`src/rtl/rv_dmem_bridge.sv`:
```
// ---------------------------------------------------------------------------
// RvDmemBridge -- connects a RISC-V core's data-memory port to a
// Wishbone-style single-transfer bus.
//
// The bridge accepts one load or store at a time. While a bus cycle is
// outstanding, it ignores any new request. A bus cycle ends in one of two ways:
//   - the slave returns bus_ack_i, or
//   - a wait counter reaches the TIMEOUT threshold. The bridge then aborts
//     the cycle and reports the abort on dm_err_o.
//
// Parameters
//   TIMEOUT           cycles to wait for ack before abort (0 = never abort)
//
// Ports
//   clk_i             sole clock, rising edge
//   rst_n_i           synchronous active-low reset
//   dm_addr_i         core byte address
//   dm_data_s_i       core store data (already byte-replicated)
//   dm_data_select_i  byte lane select
//   dm_load_i         load request pulse
//   dm_store_i        store request pulse (wins over a simultaneous load)
//   dm_ready_o        bridge idle, a request this cycle is accepted
//   dm_data_l_o       raw load word, held until the next load completes
//   dm_load_done_o    one-cycle pulse, load finished (normally or aborted)
//   dm_err_o          one-cycle pulse, bus cycle aborted by timeout
//   bus_cyc_o/stb_o   bus cycle / strobe (identical)
//   bus_we_o          write enable
//   bus_adr_o         word-aligned address
//   bus_dat_o         write data
//   bus_sel_o         byte select, forwarded unmodified
//   bus_dat_i         read data
//   bus_ack_i         cycle termination
// ---------------------------------------------------------------------------
module rv_dmem_bridge #(
    parameter int unsigned TIMEOUT = 255
) (
    input  logic        clk_i,
    input  logic        rst_n_i,
    input  logic [31:0] dm_addr_i,
    input  logic [31:0] dm_data_s_i,
    input  logic [3:0]  dm_data_select_i,
    input  logic        dm_load_i,
    input  logic        dm_store_i,
    output logic        dm_ready_o,
    output logic [31:0] dm_data_l_o,
    output logic        dm_load_done_o,
    output logic        dm_err_o,
    output logic        bus_cyc_o,
    output logic        bus_stb_o,
    output logic        bus_we_o,
    output logic [31:0] bus_adr_o,
    output logic [31:0] bus_dat_o,
    output logic [3:0]  bus_sel_o,
    input  logic [31:0] bus_dat_i,
    input  logic        bus_ack_i
);

    typedef enum logic {
        IDLE,
        BUS
    } state_e;

    // The counter is compared against TIMEOUT-1. This gives exactly
    // TIMEOUT strobe cycles before an abort.
    localparam logic [7:0] TO_LAST = 8'((TIMEOUT == 0) ? 0 : TIMEOUT - 1);

    state_e      state_q;
    logic [31:0] adr_q;
    logic [31:0] wdat_q;
    logic [31:0] rdat_q;
    logic [3:0]  sel_q;
    logic        we_q;
    logic [7:0]  waitCnt_q;
    logic        done_q;
    logic        err_q;

    logic        request;
    logic        timeoutHit;
    logic [31:0] wordAddr;

    assign request    = dm_load_i | dm_store_i;
    assign wordAddr   = dm_addr_i & 32'hFFFF_FFFC;
    assign timeoutHit = (TIMEOUT != 0) && (waitCnt_q == TO_LAST);

    // The FSM also produces every registered output.
    // An ack in the threshold cycle is checked first, so the ack wins
    // over the timeout.
    always_ff @(posedge clk_i) begin
        if (!rst_n_i) begin
            state_q   <= IDLE;
            adr_q     <= '0;
            wdat_q    <= '0;
            rdat_q    <= '0;
            sel_q     <= '0;
            we_q      <= 1'b0;
            waitCnt_q <= '0;
            done_q    <= 1'b0;
            err_q     <= 1'b0;
        end else begin
            done_q <= 1'b0;
            err_q  <= 1'b0;
            case (state_q)
                IDLE: begin
                    if (request) begin
                        state_q   <= BUS;
                        adr_q     <= wordAddr;
                        wdat_q    <= dm_data_s_i;
                        sel_q     <= dm_data_select_i;
                        we_q      <= dm_store_i;
                        waitCnt_q <= '0;
                    end
                end
                BUS: begin
                    if (bus_ack_i) begin
                        state_q <= IDLE;
                        if (!we_q) begin
                            done_q <= 1'b1;
                            rdat_q <= bus_dat_i;
                        end
                    end else if (timeoutHit) begin
                        state_q <= IDLE;
                        err_q   <= 1'b1;
                        if (!we_q) begin
                            done_q <= 1'b1;
                            rdat_q <= '0;
                        end
                    end else begin
                        waitCnt_q <= waitCnt_q + 8'd1;
                    end
                end
            endcase
        end
    end

    assign dm_ready_o     = (state_q == IDLE);
    assign bus_cyc_o      = (state_q == BUS);
    assign bus_stb_o      = (state_q == BUS);
    assign bus_we_o       = we_q;
    assign bus_adr_o      = adr_q;
    assign bus_dat_o      = wdat_q;
    assign bus_sel_o      = sel_q;
    assign dm_data_l_o    = rdat_q;
    assign dm_load_done_o = done_q;
    assign dm_err_o       = err_q;

endmodule

```
`config.mk`:
```
export PLATFORM = asap7
export DESIGN_NAME = rv_dmem_bridge
export DESIGN_NICKNAME = d
export VERILOG_FILES = /design/src/rtl/rv_dmem_bridge.sv
export SDC_FILE = /design/constraint.sdc
export NUM_CORES = 1
export LEC_CHECK = 0
export ABC_AREA = 1
export BUFFER_PORTS_ARGS = -buffer_cell BUFx2_ASAP7_75t_R
export CAP_MARGIN = 25
export CORE_MARGIN = 3
export CORE_UTILIZATION = 55
export CORNER = TC
export CTS_CLUSTER_SIZE = 10
export DETAILED_ROUTE_END_ITERATION = 12
export PLACE_DENSITY_LB_ADDON = 0.08
export SLEW_MARGIN = 20
export SYNTH_ARGS = -nofsm -noshare
export SYNTH_HDL_FRONTEND = slang
export SYNTH_SLANG_ARGS = --single-unit
```
`constraint.sdc`:
```
# times in ps, capacitances in fF
create_clock -name clk_i -period 660 [get_ports clk_i]
set_input_delay 132 -clock clk_i [delete_from_list [all_inputs] [get_ports clk_i]]
set_output_delay 132 -clock clk_i [all_outputs]
set_load 10 [all_outputs]
```
Word-level counts from Yosys, hierarchy flattened
Index checks and enable logic that the tools add are counted.
{"block": "classes", "addsub": 1, "magnitude_cmp": 0, "shifts": 0, "n_reduce_logical": 6, "mul": 0, "eq_ne": 4, "div": 0, "n_mux": 16, "bitwise_logic": 4}
{"op": "$mux W32", "count": 4}
{"op": "$mux W8", "count": 3}
{"op": "$pmux W8 S2", "count": 1}
{"op": "$add A8 B1 Y8 const B", "count": 1}
{"op": "$eq A8 B8 Y1 const B", "count": 1}
{"op": "$mux W1", "count": 7}
{"op": "$reduce_and A3 Y1", "count": 2}
{"op": "$ne A2 B2 Y1 const B", "count": 2}
{"op": "$reduce_and A2 Y1", "count": 2}
{"op": "$not A1 Y1", "count": 3}
{"op": "$reduce_or A3 Y1", "count": 1}
{"op": "$ne A2 B1 Y1 const B", "count": 1}
{"op": "$pmux W1 S2", "count": 1}
{"op": "$reduce_bool A2 Y1", "count": 1}
{"op": "$or A1 B1 Y1", "count": 1}
{"block": "word_totals", "mem_bits_rw": 0, "n_memories": 0, "register_bits": 110, "mem_bits_ro": 0, "in_bits": 105, "latch_bits": 0, "word_cells": 40}

Depth between registers and ports, before layout
Gate-level depths: netlist of the first run.
{"block": "depth", "word_depth": 4, "mapped_depth": 8, "ltp_nobuf": 6}

Least setup slack after synthesis of the first run
No wires, ideal clock.
{"block": "synth_timing", "path_type": "reg-to-output", "from": "reg state_q, in the netlist bus_cyc_o", "to": "out bus_stb_o", "arrival_ps": 235.2, "required_ps": 528.0, "path_stages_with_launch": 3, "path_slack_ps": 292.8, "path_buffers": 1, "cell_sequence": "DFFHQNx1 > INVx1 > BUFx2"}
{"item": "start: declaration", "line": "67", "text": "state_e state_q;"}
{"item": "start signal: assignment", "line": "90", "text": "state_q <= IDLE;"}
{"item": "start signal: assignment", "line": "105", "text": "state_q <= BUS;"}
{"item": "start signal: assignment", "line": "115", "text": "state_q <= IDLE;"}
{"item": "end: declaration", "line": "49", "text": "output logic bus_stb_o,"}
No word-level cell between the ends.

Worst setup path in the final report of the first run
{"block": "layout_timing", "from": "reg state_q, in the netlist bus_cyc_o", "to": "out bus_cyc_o"}
{"item": "end: declaration", "line": "48", "text": "output logic bus_cyc_o,"}
No word-level cell between the ends.

==> out/qor.tcl, run 1 <==
set qor(ys_warn_count) 1
set qor(synth_comb_area_leader) {compound AO/OA/AOI/OAI gates}
set qor(share_of_final_layout_standard_cells_stronger_than_drive_strength_1_pct) 48.6
set qor(hold_violations) 0
set qor(clk_pin_slew_ps) 30
set qor(vdd_ir_drop_max_v) 0.00207
set qor(clock_sink_count) 110
set qor(postSynthCellCount) 594
set qor(dpl_worst_slack_ps) 294
set qor(power-per-cell-area_nw_per_um2) 5480
set qor(routed_wl_mm) 1.89
set qor(design.die.area_sq_um) 307
set qor(crit_type) {reg -> out}
set qor(design.portCount) 211
set qor(tritoncts_clock_tree) {done}
set qor(via_count_of_the_first_global_routing_pass) 5315
set qor(num_cts_buffers) 9
set qor(min-delay-path-class) {reg -> reg}
set qor(drc) 0
set qor(via_per_inst) 6.33
set qor(synth_seq_area_share_pct) 43.9
set qor(grt_start_max_net_pins) 72
set qor(start_util_pct) 57.4
set qor(vias) 5459
set qor(synthSimpleGateAreaFrac_pct) 9.33
set qor(maximum_count_of_clock_buffers_along_a_single_path) 2
set qor(core_area_sq_um) 127
set qor(placement.io_buffers) 206
set qor(finalWeightedCongestion) 0.544
set qor(final_setup_violation_count) 0
set qor(fp-row-count) 41
set qor(setup_slack_ps) 322
set qor(setup_repair_after_global_routing_missed_its_margin) {false}
set qor(result_of_the_run) {finished, final reports clean}
set qor(setup_total_negative_slack_ps) 0
set qor(grt_pass1_wl_mm) 2.79
set qor(drt_pre_antenna_iters) 4
set qor(crit_required_ps) 528
set qor(drtAntennaViolNets) 0
set qor(synthesis.area_sq_um) 73.1
set qor(yosys.area_share.xor_xnor_pct) 0
set qor(critPathLaunchType) {register}
set qor(synth_cell_types) 23
set qor(finalWorstPathRequiredPeriod_ps) 338
set qor(post_cts_resized) 0
set qor(power.leakage_nw) 79.2
set qor(dr.first_iter.drc_count) 173
set qor(clock-root-buffer) {BUFx4_ASAP7_75t_R}
set qor(post_cts_hold_buffer_count) 0
set qor(synthToLayoutAreaGrowth_pct) 23.3
set qor(hold_ws_ps) 62.0
set qor(cp_data_arrival_time_ps) 206
set qor(finalMaxSlewViolations) 0
set qor(fmaxAchievable_mhz) 2950
set qor(die_w_um) 17.5
set qor(insertedDiodeCount) 0
set qor(final.setup_skew_ps) 4.51
set qor(grt-ovfl-total) 0
set qor(share_of_the_cycle_needed_by_the_critical_path_after_routing_pct) 51.3
set qor(gr-usage-all-layers_pct) 7.24
set qor(htree_levels) 3
set qor(hpwlAfterDp_mm) 1.51
set qor(die_h_um) 17.5
set qor(cts.repair_timing.setup_buffer_count) 0
set qor(synth-seq-cells) 110
set qor(syn-mean-instance-area_sq_um) 0.123
set qor(post_synth_fa_ha_maj_area_fraction_pct) 0
set qor(finish.net_count) 880
set qor(max_slew.worst_pin.slew_ps) 244
set qor(cp_max_fo) 5
set qor(synth-compound-area-share_pct) 32.7
set qor(num-fill-cells) 703
set qor(clkLatencyLatePin_ps) 67
set qor(routedWlPerCell_um) 2.19
set qor(max-cap-violations) 0
set qor(worstSetupEndpointType) {primary output}
set qor(timing.max_slew.rel_slack_pct) 23.9
==> cells by family after synthesis <==
group / after synthesis
AO/OA/AOI/OAI: 223
buffers and inverters: 194
flip-flops: 110
other: 1
AND/OR/NAND/NOR: 66
==> critical path, cell delays in order (launching register included) <==
cell                  delay (ps)
DFFHQNx1_ASAP7_75t_R          75
INVx1_ASAP7_75t_R             22
BUFx2_ASAP7_75t_R             42
==> cell type report <==
class,count,area (sq um),area share (%)
Inverter,149,6.62,7.34
Clock buffer,16,2.19,2.42
Multi-Input combinational cell,289,30.8,34.1
Timing Repair Buffer,214,16.1,17.8
Sequential cell,110,32.1,35.6
Tie cell,2,0.0875,0.0970
Tap cell,82,2.39,2.65
==> power by group <==
part           switching [W]  leakage (nW)  internal (W)
registers         0.00000464          24.7      0.000214
logic               0.000101          51.5     0.0000507
clock network      0.0000619          2.88     0.0000621
total               0.000167          79.2      0.000327
==> registers in the layout (all words and copies together), names as in the netlist <==
register and flops:
bus_dat_o 32, dm_data_l_o 32, bus_adr_o 30, waitCnt_q 8, bus_sel_o 4, bus_cyc_o 1
bus_we_o 1, dm_err_o 1, dm_load_done_o 1
==> stage by stage <==
step / util (%) / instance area [sq um] / cells / total power [W]
6_report: 70.8 / 90.2 / 862 / 0.000495
5_1_grt: 70.8 / 90.2 / 862 / 0.000508
4_1_cts: 70.4 / 89.7 / 860 / 0.000497
3_5_place_dp: 68.7 / 87.5 / 844 / 0.000379
3_3_place_gp: 68.7 / 87.5 / 844 / 0.000378
2_1_floorplan: - / 73.2 / 595 / 0.000348
==> worst paths after layout <==
| check | end | cells after the start | from | slack (ps) |
|---|---|---|---|---|
| worst max-delay path | bus_cyc_o | 2 | bus_cyc_o | 322 |
| worst min-delay path | dm_data_l_o[10] | 3 | dm_data_l_o[10] | 62 |
| worst max register to register | dm_data_l_o[2] | 5 | bus_cyc_o | 339 |
| worst min register to register | dm_data_l_o[10] | 3 | dm_data_l_o[10] | 62 |
==> cell usage in the layout, fill, tap and decap left out <==
| cell | netlist | layout |
|---|---|---|
| NAND2x2_ASAP7_75t_R | 1 | 1 |
| BUFx4f_ASAP7_75t_R | 0 | 3 |
| AND4x1_ASAP7_75t_R | 1 | 1 |
| NOR2x2_ASAP7_75t_R | 2 | 2 |
| AOI21x1_ASAP7_75t_R | 44 | 44 |
| NAND3x1_ASAP7_75t_R | 6 | 6 |
| BUFx10_ASAP7_75t_R | 0 | 2 |
| AO21x1_ASAP7_75t_R | 2 | 2 |
| OA21x2_ASAP7_75t_R | 138 | 138 |
| TIELOx1_ASAP7_75t_R | 1 | 2 |
| INVx2_ASAP7_75t_R | 2 | 5 |
| BUFx24_ASAP7_75t_R | 0 | 1 |
| NAND2x1_ASAP7_75t_R | 7 | 7 |
| BUFx2_ASAP7_75t_R | 35 | 207 |
| BUFx3_ASAP7_75t_R | 4 | 6 |
| OR3x1_ASAP7_75t_R | 32 | 32 |
| NOR2x1_ASAP7_75t_R | 10 | 10 |
| NOR3x1_ASAP7_75t_R | 5 | 5 |
| INVx1_ASAP7_75t_R | 146 | 143 |
| BUFx4_ASAP7_75t_R | 2 | 9 |
| BUFx12f_ASAP7_75t_R | 0 | 2 |
| INVx3_ASAP7_75t_R | 1 | 1 |
| AND2x2_ASAP7_75t_R | 1 | 1 |
| AND2x4_ASAP7_75t_R | 1 | 1 |
| DFFHQNx1_ASAP7_75t_R | 110 | 110 |
| OAI21x1_ASAP7_75t_R | 39 | 39 |
==> cells in the mapped netlist <==
master	instances	share of area, %
INVx1_ASAP7_75t_R	146	8.7
OA21x2_ASAP7_75t_R	138	19
DFFHQNx1_ASAP7_75t_R	110	44
AOI21x1_ASAP7_75t_R	44	7.0
OAI21x1_ASAP7_75t_R	39	6.2
BUFx2_ASAP7_75t_R	35	3.5
OR3x1_ASAP7_75t_R	32	3.8
NOR2x1_ASAP7_75t_R	10	1.2
NAND2x1_ASAP7_75t_R	7	0.84
NAND3x1_ASAP7_75t_R	6	1.3
NOR3x1_ASAP7_75t_R	5	1.1
BUFx3_ASAP7_75t_R	4	0.48
BUFx6f_ASAP7_75t_R	4	0.80
AO21x1_ASAP7_75t_R	2	0.24
BUFx4_ASAP7_75t_R	2	0.28
INVx2_ASAP7_75t_R	2	0.16
NOR2x2_ASAP7_75t_R	2	0.40
AND2x2_ASAP7_75t_R	1	0.12
AND2x4_ASAP7_75t_R	1	0.20
AND4x1_ASAP7_75t_R	1	0.14
INVx3_ASAP7_75t_R	1	0.10
NAND2x2_ASAP7_75t_R	1	0.20
TIELOx1_ASAP7_75t_R	1	0.060
==> layer usage <==
layer  vias up  GRT usage, %  wire [um]
M4         136          7.50        372
M3         340          11.7        712
M7           -             0          0
M1        2218             -          -
M5           0          5.69        246
M6           0             0          0
M2        2765          11.7        560
Power figures use the tool's default switching activity.
==> run 2: changes to the inputs <==
--- a/config.mk
+++ b/config.mk
@@ -5,11 +5,11 @@
 export SDC_FILE = /design/constraint.sdc
 export NUM_CORES = 1
 export LEC_CHECK = 0
-export ABC_AREA = 1
+export ABC_AREA = 0
 export BUFFER_PORTS_ARGS = -buffer_cell BUFx2_ASAP7_75t_R
 export CAP_MARGIN = 25
 export CORE_MARGIN = 3
-export CORE_UTILIZATION = 55
+export CORE_UTILIZATION = 44
 export CORNER = TC
 export CTS_CLUSTER_SIZE = 10
 export DETAILED_ROUTE_END_ITERATION = 12
==> constraint.sdc (replaced) <==
# times in ps, capacitances in fF
create_clock -name clk_i -period 290 [get_ports clk_i]
set_input_delay 58 -clock clk_i [delete_from_list [all_inputs] [get_ports clk_i]]
set_output_delay 58 -clock clk_i [all_outputs]
set_load 10 [all_outputs]
==> out/qor.tcl, run 2 <==
set qor(layout.cells.most_common) {BUFx2_ASAP7_75t_R}
set qor(max_slew.worst_pin.slew_ps) 106 ;# -138 ps
set qor(post_synth_fa_ha_maj_area_fraction_pct) 0 ;# unchanged
set qor(max-cap-violations) 0 ;# unchanged
set qor(synthToLayoutAreaGrowth_pct) 27.4
set qor(cp_max_fo) 10 ;# +5
set qor(clkLatencyLatePin_ps) 67 ;# about the same
set qor(finalWorstPathRequiredPeriod_ps) 279
set qor(synth_common_cells) {DFFHQNx1_ASAP7_75t_R, INVx1_ASAP7_75t_R, OA211x2_ASAP7_75t_R, OR2x2_ASAP7_75t_R, AO32x1_ASAP7_75t_R}
set qor(dominantRegCellSynth) {DFFHQNx1_ASAP7_75t_R}
set qor(routedWlPerCell_um) 2.43 ;# +11%
set qor(synth_most_common_cell) {DFFHQNx1_ASAP7_75t_R}
set qor(worstPathCellList) {INVx4 -> BUFx2}
set qor(yosys.area_share.xor_xnor_pct) 0.510 ;# +0.51 points
set qor(vdd_ir_drop_max_v) 0.00480 ;# +130%
set qor(finish.net_count) 771 ;# -12%
set qor(grt_pass1_wl_mm) 2.64 ;# -5.4%
set qor(fp-row-count) 43 ;# +4.9%
set qor(tritoncts_clock_tree) {done}
set qor(finalMaxSlewViolations) 0 ;# unchanged
set qor(gr-usage-all-layers_pct) 6.64 ;# -0.60 points
set qor(critPathMaxStageDelay_ps) 92 ;# +17 ps
set qor(synth-seq-cells) 110 ;# unchanged
set qor(fmaxAchievable_mhz) 3580
set qor(post_cts_hold_buffer_count) 0 ;# unchanged
set qor(worstHoldPathCells) 2 ;# -1
set qor(power-per-cell-area_nw_per_um2) 12900 ;# +140%
set qor(clock_sink_count) 110 ;# unchanged
set qor(min-delay-path-class) {in -> reg}
set qor(maximum_count_of_clock_buffers_along_a_single_path) 2 ;# unchanged
set qor(drt_pre_antenna_iters) 4 ;# unchanged
set qor(crit_required_ps) 232 ;# -296 ps
set qor(drc) 0 ;# unchanged
set qor(insertedDiodeCount) 0 ;# unchanged
set qor(share_of_final_layout_standard_cells_stronger_than_drive_strength_1_pct) 57.5 ;# +8.9 points
set qor(seq_power_share_pct) 48.2 ;# +3.9 points
set qor(post_cts_resized) 0 ;# unchanged
set qor(clk_pin_slew_ps) 32 ;# about the same
set qor(via_per_inst) 6.48 ;# +2.3%
set qor(clock-root-buffer) {BUFx4_ASAP7_75t_R}
set qor(swShare_pct) 34.4 ;# +0.60 points
set qor(worstSetupEndpointType) {primary output}
set qor(routed_wl_mm) 1.84 ;# -2.8%
set qor(via_count_of_the_first_global_routing_pass) 4681 ;# -12%
set qor(timing.max_slew.rel_slack_pct) 67.0 ;# +43 points
set qor(htree_levels) 3 ;# unchanged
set qor(setup_repair_after_global_routing_missed_its_margin) {false}
set qor(layout.cells.most_common_list) {BUFx2_ASAP7_75t_R, DFFHQNx1_ASAP7_75t_R, INVx1_ASAP7_75t_R, OR2x2_ASAP7_75t_R, OA211x2_ASAP7_75t_R}
set qor(setup_total_negative_slack_ps) 0 ;# unchanged
set qor(start_util_pct) 45.6 ;# -12 points
set qor(ys_top_cells_by_area) {DFFHQNx1_ASAP7_75t_R, OA211x2_ASAP7_75t_R, OR2x2_ASAP7_75t_R, INVx1_ASAP7_75t_R, AO32x1_ASAP7_75t_R}
set qor(grt-ovfl-total) 0 ;# unchanged
set qor(power.leakage_nw) 71.0 ;# -10%
set qor(dr.first_iter.drc_count) 99 ;# -43%
set qor(finalWeightedCongestion) 0.549 ;# +0.94%
set qor(die_w_um) 18.0 ;# +2.4%
set qor(rr_startpoint) {bus_cyc_o}
set qor(synth_seq_area_share_pct) 51.0 ;# +7.2 points
set qor(cellInternalPower_w) 0.000680 ;# +110%
set qor(worst_r2r_path_depth) 5 ;# unchanged
set qor(ys_warn_count) 1 ;# unchanged
set qor(cpMaxStageDelayCell) {DFFHQNx2_ASAP7_75t_R}
set qor(final_setup_violation_count) 0 ;# unchanged
set qor(num_cts_buffers) 9 ;# unchanged
set qor(power.total_w) 0.00104 ;# +110%
set qor(async_reset_ff_share_pct) 0 ;# unchanged
set qor(share_clk_of_total_power_pct) 22.6 ;# -2.5 points
set qor(grt_start_max_net_pins) 45 ;# -38%
set qor(design.die.area_sq_um) 322 ;# +4.8%
set qor(crit_type) {reg -> out}
set qor(postSynthCellCount) 475 ;# -20%
set qor(post-synth-top-area-fraction_pct) 51.0 ;# +7.2 points
set qor(rrSetupSlack_ps) 23 ;# -317 ps
set qor(num-fill-cells) 794 ;# +13%
set qor(vias) 4902 ;# -10%
set qor(drtAntennaViolNets) 0 ;# unchanged
set qor(synthesis.area_sq_um) 62.9 ;# -14%
set qor(cts.repair_timing.setup_buffer_count) 0 ;# unchanged
set qor(rr_endpoint) {dm_data_l_o[27]}
set qor(syn-mean-instance-area_sq_um) 0.132 ;# +7.5%
set qor(critPathLaunchType) {register}
set qor(synthSimpleGateAreaFrac_pct) 14.4 ;# +5.1 points
set qor(power_share_of_the_combinational_group_pct) 29.3 ;# -1.3 points
set qor(result_of_the_run) {finished, final reports clean}
set qor(placement.io_buffers) 206 ;# unchanged
set qor(synth_area_leader_cell) {DFFHQNx1_ASAP7_75t_R}
set qor(hold_violations) 0 ;# unchanged
set qor(design.portCount) 211 ;# unchanged
set qor(p_switching_w) 0.000357 ;# +110%
set qor(core_area_sq_um) 138 ;# +8.3%
set qor(synth_comb_area_leader) {compound AO/OA/AOI/OAI gates}
set qor(share_of_the_cycle_needed_by_the_critical_path_after_routing_pct) 96.3
set qor(hold-path-endpoint) {dm_data_l_o[18]}
set qor(min_from) {bus_dat_i[18]}
set qor(final.setup_skew_ps) 5.22 ;# +0.712 ps
set qor(hpwlAfterDp_mm) 1.48 ;# -1.6%
set qor(cp_data_arrival_time_ps) 221 ;# +15 ps
set qor(synth-compound-area-share_pct) 21.5 ;# -11 points
set qor(die_h_um) 18.0 ;# +2.4%
set qor(synth_cell_types) 26 ;# +13%
-- run 2: kinds of logic after synthesis --
family / after synthesis
buffers and inverters: 146
AOI/OAI and AO/OA: 117
DFF: 110
and+or+nand+nor: 99
other: 1
xor gates and xnor gates: 2
-- run 2: routing by layer --
layer | global-route usage (%) | wire, um
M7 | 0 | 0
M6 | 0 | 0
M5 | 5.86 | 267
M4 | 5.25 | 290
M3 | 10.8 | 699
M2 | 11.6 | 580
-- run 2: worst max-delay path by stage --
stage,slack (ps),from,end
2_1_floorplan,11,bus_cyc_o,dm_data_l_o[0]
3_3_place_gp,36,bus_cyc_o,dm_data_l_o[22]
3_5_place_dp,33,bus_cyc_o,dm_data_l_o[26]
4_1_cts,9,bus_cyc_o,bus_stb_o
5_1_grt,1,bus_cyc_o,bus_stb_o
6_report,11,bus_cyc_o,bus_stb_o
-- run 2: cell type report --
class	instances	area, sq um	share of cell area [%]
Sequential cell	110	32.1	40.1
Multi-Input combinational cell	218	22.9	28.6
Timing Repair Buffer	216	16.0	20.0
Inverter	109	4.81	6.01
Tap cell	86	2.51	3.13
Clock buffer	12	1.31	1.64
Clock inverter	4	0.350	0.437
Tie cell	2	0.0875	0.109
-- run 2: power by group through the flow --
stage / sequential, W / clock [W] / combinational (W)
2_1_floorplan: 0.000518 / 0 / 0.000235
3_3_place_gp: 0.000518 / 0 / 0.000304
3_5_place_dp: 0.000519 / 0 / 0.000306
4_1_cts: 0.000499 / 0.000239 / 0.000307
5_1_grt: 0.000501 / 0.000251 / 0.000315
6_report: 0.000499 / 0.000234 / 0.000303
-- run 2: through the flow --
step / area, sq um / worst slack [ps] / std cells / hold WS (ps) / utilization, %
after floorplan: 62.9 / 10.8 / 476 / 65.0 / -
after global placement: 78.4 / 36.0 / 741 / 66.6 / 56.8
after detailed placement: 78.4 / 32.9 / 741 / 67.1 / 56.8
after CTS: 80.1 / 8.53 / 757 / 3.84 / 58.1
after global routing: 80.1 / 0.981 / 757 / 0.333 / 58.1
final: 80.1 / 10.8 / 757 / 5.92 / 58.1
-- run 2: worst max-delay path, delay by kind of cell (launching register included) --
family   cells  cell delay, ps
flops        1              92
buf+inv      2              59
